## config.mk

```make
export PLATFORM = asap7
export DESIGN_NAME = alu_arbiter
export DESIGN_NICKNAME = d
export VERILOG_FILES = /design/src/rtl/alu_arbiter.sv
export SDC_FILE = /design/constraint.sdc
export NUM_CORES = 1
export LEC_CHECK = 0
export ABC_CLOCK_PERIOD_IN_PS = 260
export BUFFER_PORTS_ARGS = -buffer_cell BUFx2_ASAP7_75t_R
export CAP_MARGIN = 0
export CORE_MARGIN = 1.2
export CORE_UTILIZATION = 45
export CORNER = BC
export CTS_CLUSTER_SIZE = 10
export DETAILED_ROUTE_END_ITERATION = 8
export GPL_TIMING_DRIVEN = 0
export PLACE_DENSITY = 0.77
export REMOVE_ABC_BUFFERS = 1
export SLEW_MARGIN = 10
export SYNTH_ARGS = -nofsm -noshare
export SYNTH_HDL_FRONTEND = slang
export SYNTH_SLANG_ARGS = --single-unit
```

## constraint.sdc

```tcl
# times in ps, capacitances in fF
create_clock -name clk_i -period 260 [get_ports clk_i]
set_clock_uncertainty 10 [all_clocks]
set_input_delay 39 -clock clk_i [delete_from_list [all_inputs] [get_ports clk_i]]
set_output_delay 39 -clock clk_i [all_outputs]
set_load 5 [all_outputs]
```

## src/rtl/alu_arbiter.sv

```systemverilog
// ============================================================================
// Module   : alu_arbiter
// Summary  : Two-requester arbiter time-sharing one external ALU; multi-cycle MUL.
//            Optional macro ALU_ARB_RR_EN selects round-robin instead of fixed priority.
// Revision : 1.0 - initial release
// ============================================================================
`default_nettype none

module alu_arbiter #(
  parameter int MUL_LAT = 3
) (
  input  logic        clk_i,
  input  logic        rst_i,
  input  logic        req0_valid_i,
  output logic        req0_ready_o,
  input  logic [3:0]  req0_op_i,
  input  logic [31:0] req0_a_i,
  input  logic [31:0] req0_b_i,
  input  logic        req1_valid_i,
  output logic        req1_ready_o,
  input  logic [3:0]  req1_op_i,
  input  logic [31:0] req1_a_i,
  input  logic [31:0] req1_b_i,
  output logic        rsp0_valid_o,
  input  logic        rsp0_ready_i,
  output logic        rsp1_valid_o,
  input  logic        rsp1_ready_i,
  output logic [31:0] rsp_data_o,
  output logic        rsp_zero_o,
  output logic [3:0]  alu_ctrl_o,
  output logic [31:0] alu_data1_o,
  output logic [31:0] alu_data2_o,
  input  logic [31:0] alu_data_i
);

  localparam logic [3:0] c_ctrl_or   = 4'd0;
  localparam logic [3:0] c_ctrl_and  = 4'd1;
  localparam logic [3:0] c_ctrl_add  = 4'd2;
  localparam logic [3:0] c_ctrl_sub  = 4'd3;
  localparam logic [3:0] c_ctrl_mul  = 4'd4;
  localparam logic [3:0] c_ctrl_addi = 4'd5;
  localparam logic [3:0] c_ctrl_lw   = 4'd6;
  localparam logic [3:0] c_ctrl_sw   = 4'd7;
  localparam logic [3:0] c_ctrl_beq  = 4'd8;
  localparam logic [3:0] c_mul_last  = 4'(MUL_LAT - 1);

  typedef enum logic [1:0] {
    IDLE = 2'd0,
    EXEC = 2'd1,
    RESP = 2'd2
  } state_t;

  state_t      r_state, w_next;
  logic        r_owner;
  logic [3:0]  r_op;
  logic [31:0] r_a, r_b;
  logic [31:0] r_result;
  logic        r_zero;
  logic [3:0]  r_cnt;
  logic        w_gnt0, w_gnt1, w_capture, w_rsp_ready, w_is_mul, w_legal;
  logic [31:0] w_result;

  assign w_is_mul    = (r_op == c_ctrl_mul);
  assign w_rsp_ready = r_owner ? rsp1_ready_i : rsp0_ready_i;

  always_comb begin
    case (r_op)
      c_ctrl_or, c_ctrl_and, c_ctrl_add, c_ctrl_sub, c_ctrl_mul,
      c_ctrl_addi, c_ctrl_lw, c_ctrl_sw, c_ctrl_beq: w_legal = 1'b1;
      default:                                       w_legal = 1'b0;
    endcase
  end

  // Illegal op codes never expose whatever the ALU happens to return.
  assign w_result = w_legal ? alu_data_i : 32'd0;

`ifdef ALU_ARB_RR_EN
  logic r_ptr;

  always_ff @(posedge clk_i) begin
    if (rst_i) begin
      r_ptr <= 1'b0;
    end else if (w_gnt0 || w_gnt1) begin
      r_ptr <= w_gnt0;
    end
  end
`endif

  always_comb begin
    w_next    = r_state;
    w_gnt0    = 1'b0;
    w_gnt1    = 1'b0;
    w_capture = 1'b0;
    case (r_state)
      IDLE: begin
        if (!rst_i) begin
          if (req0_valid_i && req1_valid_i) begin
`ifdef ALU_ARB_RR_EN
            w_gnt0 = ~r_ptr;
            w_gnt1 = r_ptr;
`else
            w_gnt0 = 1'b1;
`endif
          end else begin
            w_gnt0 = req0_valid_i;
            w_gnt1 = req1_valid_i;
          end
          if (w_gnt0 || w_gnt1) w_next = EXEC;
        end
      end
      EXEC: begin
        if (!w_is_mul || (r_cnt == c_mul_last)) begin
          w_capture = 1'b1;
          w_next    = RESP;
        end
      end
      RESP: begin
        if (w_rsp_ready) w_next = IDLE;
      end
      default: w_next = IDLE;
    endcase
  end

  always_ff @(posedge clk_i) begin
    if (rst_i) begin
      r_state  <= IDLE;
      r_owner  <= 1'b0;
      r_op     <= 4'd0;
      r_a      <= 32'd0;
      r_b      <= 32'd0;
      r_result <= 32'd0;
      r_zero   <= 1'b0;
      r_cnt    <= 4'd0;
    end else begin
      r_state <= w_next;
      if (w_gnt0 || w_gnt1) begin
        r_owner <= w_gnt1;
        r_op    <= w_gnt1 ? req1_op_i : req0_op_i;
        r_a     <= w_gnt1 ? req1_a_i  : req0_a_i;
        r_b     <= w_gnt1 ? req1_b_i  : req0_b_i;
        r_cnt   <= 4'd0;
      end else if (r_state == EXEC && !w_capture) begin
        r_cnt <= r_cnt + 4'd1;
      end
      if (w_capture) begin
        r_result <= w_result;
        r_zero   <= (w_result == 32'd0);
      end
    end
  end

  assign req0_ready_o = w_gnt0;
  assign req1_ready_o = w_gnt1;
  assign rsp0_valid_o = (r_state == RESP) && !r_owner;
  assign rsp1_valid_o = (r_state == RESP) &&  r_owner;
  assign rsp_data_o   = r_result;
  assign rsp_zero_o   = r_zero;
  assign alu_ctrl_o   = r_op;
  assign alu_data1_o  = r_a;
  assign alu_data2_o  = r_b;

endmodule

`default_nettype wire
```

==> results.cfg, run 1 <==
[sta]
rsz0062_at_grt = false
fin_tns_setup_ps = 0
worst_pin_slew_ps = 272.2
layout_min_cycle_time_ps = 252.0
setup_viol = 0
slew_headroom_pct = 14.95
timing.fmax_ghz = 3.969
hold_viol = 0
drv_slew = 0
min_period_over_period_pct = 96.91
holdWs_ps = 2.840

[logic_synthesis]
synthCells = 658
synth_top_area_cell = DFFHQNx1
synth_area_leaders = DFFHQNx1, AND3x1, AO21x1, OA22x2, INVx1
yosysUniqueCellTypes = 30
ys.flop_type = DFFHQNx1
synth-seq-area-share_pct = 40.67
netlist.area_leader.share_pct = 40.67
async_flop_share_pct = 0
yosys_warnings = 1
syn_area_per_cell_um2 = 0.1188
synth_area_um2 = 78.15
synth-seq-cells = 109

[drt]
avgViaCountPerCell = 6.523
m2_length_um = 734
drtPass1Iterations = 4
ant_nets = 0
vias = 6647
dr_wl_m4_um = 271
wire_per_inst_um = 2.012
wl_m3_um = 869
drc = 0
drt-total-wl_um = 2050
drt-initial-drc-count = 148
top_layer = M5

[floorplanning]
dieArea_um2 = 242.7
core_area_um2 = 170.1
die_h_um = 15.58
ioPinCount = 279
rows = 48
start_util_pct = 45.95
fp.dieW_um = 15.58

[setup_path]
worstPathCellList = BUFx2 -> INVx6 -> BUFx16f -> AND4x1 -> BUFx2
crit_type = primary input to primary output
critPathBufInv = 4
crit_top_cell = BUFx2
cp_max_fo = 45
startpoint_type = primary input
cpLargestDelayFamily = buffers and inverters
end_kind = primary output
critPathMaxStageDelay_ps = 41
worst_ep_required_time_ps = 211
slowest_stage = BUFx2
arrival_ps = 203

[cells_and_area]
antenna_cells = 0
drive_above_1_share_pct = 51.14
multiInputGateArea_um2 = 37.05
fillers = 905
area_growth_syn_to_layout_pct = 30.35
fin_util_pct = 59.90
register_area_um2 = 31.81
stdcell_count = 1019
final_nets = 1092

[place]
port_buffers = 278
dpl.cell_count = 984
place_hpwl_um = 1476
place.gp.congestion = 0.5492

[cts]
cts_max_path_buffers = 2
clk_latency_ps = 49
cts_buffers = 9
cts_root_buffer = BUFx4
cts.clk_slew.worst_paths_ps = 23
cts_tree = built
cts_sinks = 109
htreeDepth = 3

[global_routing]
grt_overflow_total = 0
grt_pass1_wl_um = 3064
grt_max_degree = 55
grt_pass1_vias = 6222
grt.total_usage_pct = 9.805

[power]
p_leak_nw = 63.24
irDropWorstVdd_mv = 5.055
total_power_w = 0.001793
powerDensity_nw_per_um2 = 17600

[run_status]
outcome = finished clean

[job]
max-cap-violations = 0

[worst_hold_path]
holdCritPathClass = primary input to flop
==> stage by stage <==
step	setup WS (ps)	cell area [µm²]
after global routing	2.228	101.9
after CTS	2.209	100.8
after floorplan	-24.11	74.17
after detailed placement	-68.44	98.02
after global placement	-128.7	97.23
final	8.046	101.9
==> metal layers <==
layer  vias to the layer above  GRT usage, %
M1                        2698             -
M7                           -             0
M2                        3332         20.19
M3                         457         17.59
M6                           0             0
M4                         160         5.310
M5                           0         5.444
==> power by group <==
part           switching [W]  internal [W]  total (W)
combinational       0.000335      0.000267   0.000602
sequential         0.0000276      0.000744   0.000772
clock               0.000208      0.000211   0.000419
==> worst min-delay path: stages <==
cell and delay, ps:
BUFx2 10, AO21x1 14, AO21x1 13
==> synth_stat cells (all sizes together), types with 10 or more instances <==
cell type	count
INV	129
DFFHQN	109
AO21	87
AND3	85
AND2	57
BUF	50
OA22	48
OA21	35
OR3	22
OR4	10
==> kinds of logic (layout without fill, tap and decap cells) <==
kind of cell / Yosys count / count (layout) / share of synthesized area [%]
DFF: 109 / 109 / 40.67
xor gates and xnor gates: 2 / 2 / 0.4104
AOI/OAI and AO/OA: 177 / 177 / 24.55
buffers and inverters: 179 / 442 / 12.39
and+or+nand+nor: 191 / 193 / 21.98
==> cell usage in the layout, fill, tap and decap left out, types with 2 or more instances in the layout <==
cell type	instances
BUFx24	2
AO21x1	84
INVx2	3
AOI21x1	2
DFFHQNx2	2
AND2x2	57
OR4x1	9
AND4x1	3
BUFx3	4
OA22x2	48
OR5x1	4
AO21x2	3
OAI21x1	2
NOR2x1	4
BUFx2	292
OR3x1	21
OA21x2	35
DFFHQNx1	107
AND3x1	85
NAND2x1	3
INVx1	125
BUFx16f	2
BUFx4	9
OR4x2	3
==> sequential cells by signal, summed over array words and instances (netlist names) <==
name,count
rsp_data_o,32
alu_data2_o,32
rsp_zero_o,1
r_cnt,4
r_state,2
r_owner,1
alu_ctrl_o,4
alu_data1_o,32
w_legal,1
==> layout make-up <==
type | instances | share of cell area [%]
Inverter | 129 | 5.696
Timing Repair Buffer | 295 | 21.65
Multi-Input combinational cell | 372 | 36.37
Clock inverter | 1 | 0.07156
Timing Repair inverter | 2 | 0.1431
Sequential cell | 109 | 31.23
Clock buffer | 15 | 2.090
Tap cell | 96 | 2.748
==> what timing repair did <==
item,4_1_cts,5_1_grt
hold buffers,2,9
endpoints found under the setup margin,75,2
pin swaps,1,1
resized for setup,8,2
cloned,2,2
setup buffers,1,3
endpoints found under the hold margin,1,9
==> worst paths after layout <==
kind | startpoint | depth (start not counted) | end | slack [ps]
max | rst_i | 5 | req0_ready_o | 8
max reg2reg | r_state[1]$_SDFFE_PP0P_ | 6 | alu_data1_o[6]$_SDFFE_PP0P_ | 20
min reg2reg | r_owner$_SDFFE_PP0P_ | 2 | r_owner$_SDFFE_PP0P_ | 37
min | req0_a_i[23] | 3 | alu_data1_o[23]$_SDFFE_PP0P_ | 3
Power figures use the tool's default switching activity.
==> run 2, diff against run 1 <==
- CELL_PAD_IN_SITES_DETAIL_PLACEMENT: default -> 1
- CELL_PAD_IN_SITES_GLOBAL_PLACEMENT: default -> 1
- CORE_UTILIZATION: 45 -> 36
- CTS_CLUSTER_DIAMETER: default -> 20
- PLACE_DENSITY: 0.77 -> default
- PLACE_DENSITY_LB_ADDON: default -> 0.1
==> run 2 against run 1 <==
Compared with the run above:
- global-route usage fell by 0.66 points
- highest routed layer unchanged
- setup slack gained 0.29 ps
- sequential power about the same
- final cell count rose by 1.4%
- critical path type is now flop to primary output
- critical endpoint is now req1_ready_o
- critical path depth decreased by 1
- largest power group unchanged
- routed wire length is 12% higher
==> results.cfg, run 2 (synthesized netlist as in run 1, its figures left out) <==
[run_status]
outcome = finished clean

[cells_and_area]
final_nets = 1095
final_design_area_no_fill_um2 = 102.2
drive_above_1_share_pct = 51.03
final_common_cell = BUFx2
antenna_cells = 0
area_growth_syn_to_layout_pct = 30.73
mostFrequentLayoutCells = BUFx2, INVx1, DFFHQNx1
fillers = 1593

[power]
p_sw_share_pct = 33.13
power_frac_clock_pct = 20.3
powerDensity_nw_per_um2 = 17050
p_leak_nw = 63.18
p_int_w = 0.001165
total_power_w = 0.001742
combPwrFrac_pct = 35.3
irDropWorstVdd_mv = 4.062
switchingPower_w = 0.0005772
seq_power_share_pct = 44.3

[global_routing]
grt_max_degree = 49
grt.total_usage_pct = 9.142
grt_overflow_total = 0
grt_pass1_wl_um = 3473
grt_pass1_vias = 6717

[sta]
layout_min_cycle_time_ps = 251.7
drv_slew = 0
setup_viol = 0
slew_headroom_pct = 20.40
worst_pin_slew_ps = 254.7
min_period_over_period_pct = 96.79
setup_ws_ps = 8.336
timing.fmax_ghz = 3.974
rsz0062_at_grt = false
hold_viol = 0

[setup_path]
cp_max_fo = 22
r2r_cells = 4
startpoint_type = flop
worst_ep_required_time_ps = 211
crit_type = flop to primary output
arrival_ps = 203
end_kind = primary output

[drt]
drc = 0
drt-total-wl_um = 2296
wl_m3_um = 1020
m2_length_um = 901
drtPass1Iterations = 3
ant_nets = 0
avgViaCountPerCell = 6.501
wire_per_inst_um = 2.223
dr_wl_m4_um = 209
vias = 6716
drt-initial-drc-count = 150

[cts]
htreeDepth = 3
cts_max_path_buffers = 2
cts_tree = built
cts_buffers = 9
clk_latency_ps = 50
cts_root_buffer = BUFx4
cts.clk_slew.worst_paths_ps = 24
cts_sinks = 109

[place]
place.gp.congestion = 0.5718
port_buffers = 278
dp_slack_ps = -66.10
place_hpwl_um = 1731
post_dp_cell_area_um2 = 98.78

[floorplanning]
fp.dieW_um = 17.13
dieArea_um2 = 293.5
die_h_um = 17.13
core_area_um2 = 214.2
rows = 54
ioPinCount = 279
start_util_pct = 36.49

[worst_hold_path]
holdCritPathClass = primary input to flop
min_path_cells = 3

[job]
max-cap-violations = 0
## run 2: changes by cell type in the layout (fill, tap and decap cells not counted), moves of 2 or more
cell	previous run	this run
BUFx10	0	2
BUFx12	0	2
BUFx24	2	0
INVx3	1	4
## run 2: worst max-delay path: stages (launching register included)
cell and delay [ps]:
DFFHQNx2 53, NAND2x2 16, OR4x2 37, INVx4 16, BUFx3 22
## run 2: worst paths after layout
| path | from | to | slack (ps) |
|---|---|---|---|
| setup reg to reg | r_state[1]$_SDFFE_PP0P_ | alu_data1_o[12]$_SDFFE_PP0P_ | 16 |
| setup / recovery | r_state[1]$_SDFFE_PP0P_ | req1_ready_o | 8 |
| hold / removal | req0_a_i[23] | alu_data1_o[23]$_SDFFE_PP0P_ | 2 |
| hold reg to reg | r_owner$_SDFFE_PP0P_ | r_owner$_SDFFE_PP0P_ | 37 |
## run 2: routing by layer
layer | share of wire [%] | vias up | GRT usage (%)
M3 | 44 | 402 | 17.67
M2 | 39 | 3441 | 18.95
M1 | - | 2703 | -
M4 | 9.1 | 170 | 3.923
M6 | 0 | 0 | 0
M7 | 0 | - | 0
M5 | 7.2 | 0 | 4.323
## run 2: timing repair
item,4_1_cts,5_1_grt
setup buffers,1,3
pin swaps,1,1
setup endpoints to repair,22,3
cloned,2,0
gates resized for setup,4,1
endpoints found under the hold margin,2,11
hold buffers,3,11
## run 2: final cells by class
| type | instances | area [µm²] | area share, % |
|---|---|---|---|
| Multi-Input combinational cell | 372 | 37.02 | 36.24 |
| Sequential cell | 109 | 31.81 | 31.14 |
| Timing Repair Buffer | 300 | 22.76 | 22.28 |
| Inverter | 129 | 5.745 | 5.623 |
| Tap cell | 108 | 3.149 | 3.083 |
| Clock buffer | 12 | 1.458 | 1.427 |
| Clock inverter | 3 | 0.2187 | 0.2141 |
## run 2: power groups by stage
stage	Combinational (W)	Clock, W	Sequential (W)
floorplan	0.000409	0	0.000794
global placement	0.000600	0	0.000797
detailed placement	0.000605	0	0.000798
CTS	0.000612	0.000362	0.000773
global route	0.000643	0.000376	0.000776
finish	0.000616	0.000354	0.000772
## run 2: stage by stage
stage	std cells	util, %	TNS [ps]	hold slack [ps]
2_1_floorplan	608	-	-765.8	23.73
3_3_place_gp	994	45.57	-10578	35.31
3_5_place_dp	998	46.13	-2403	35.91
4_1_cts	1019	47.17	0	0.02232
5_1_grt	1033	47.71	0	0.04117
6_report	1033	47.71	0	2.354
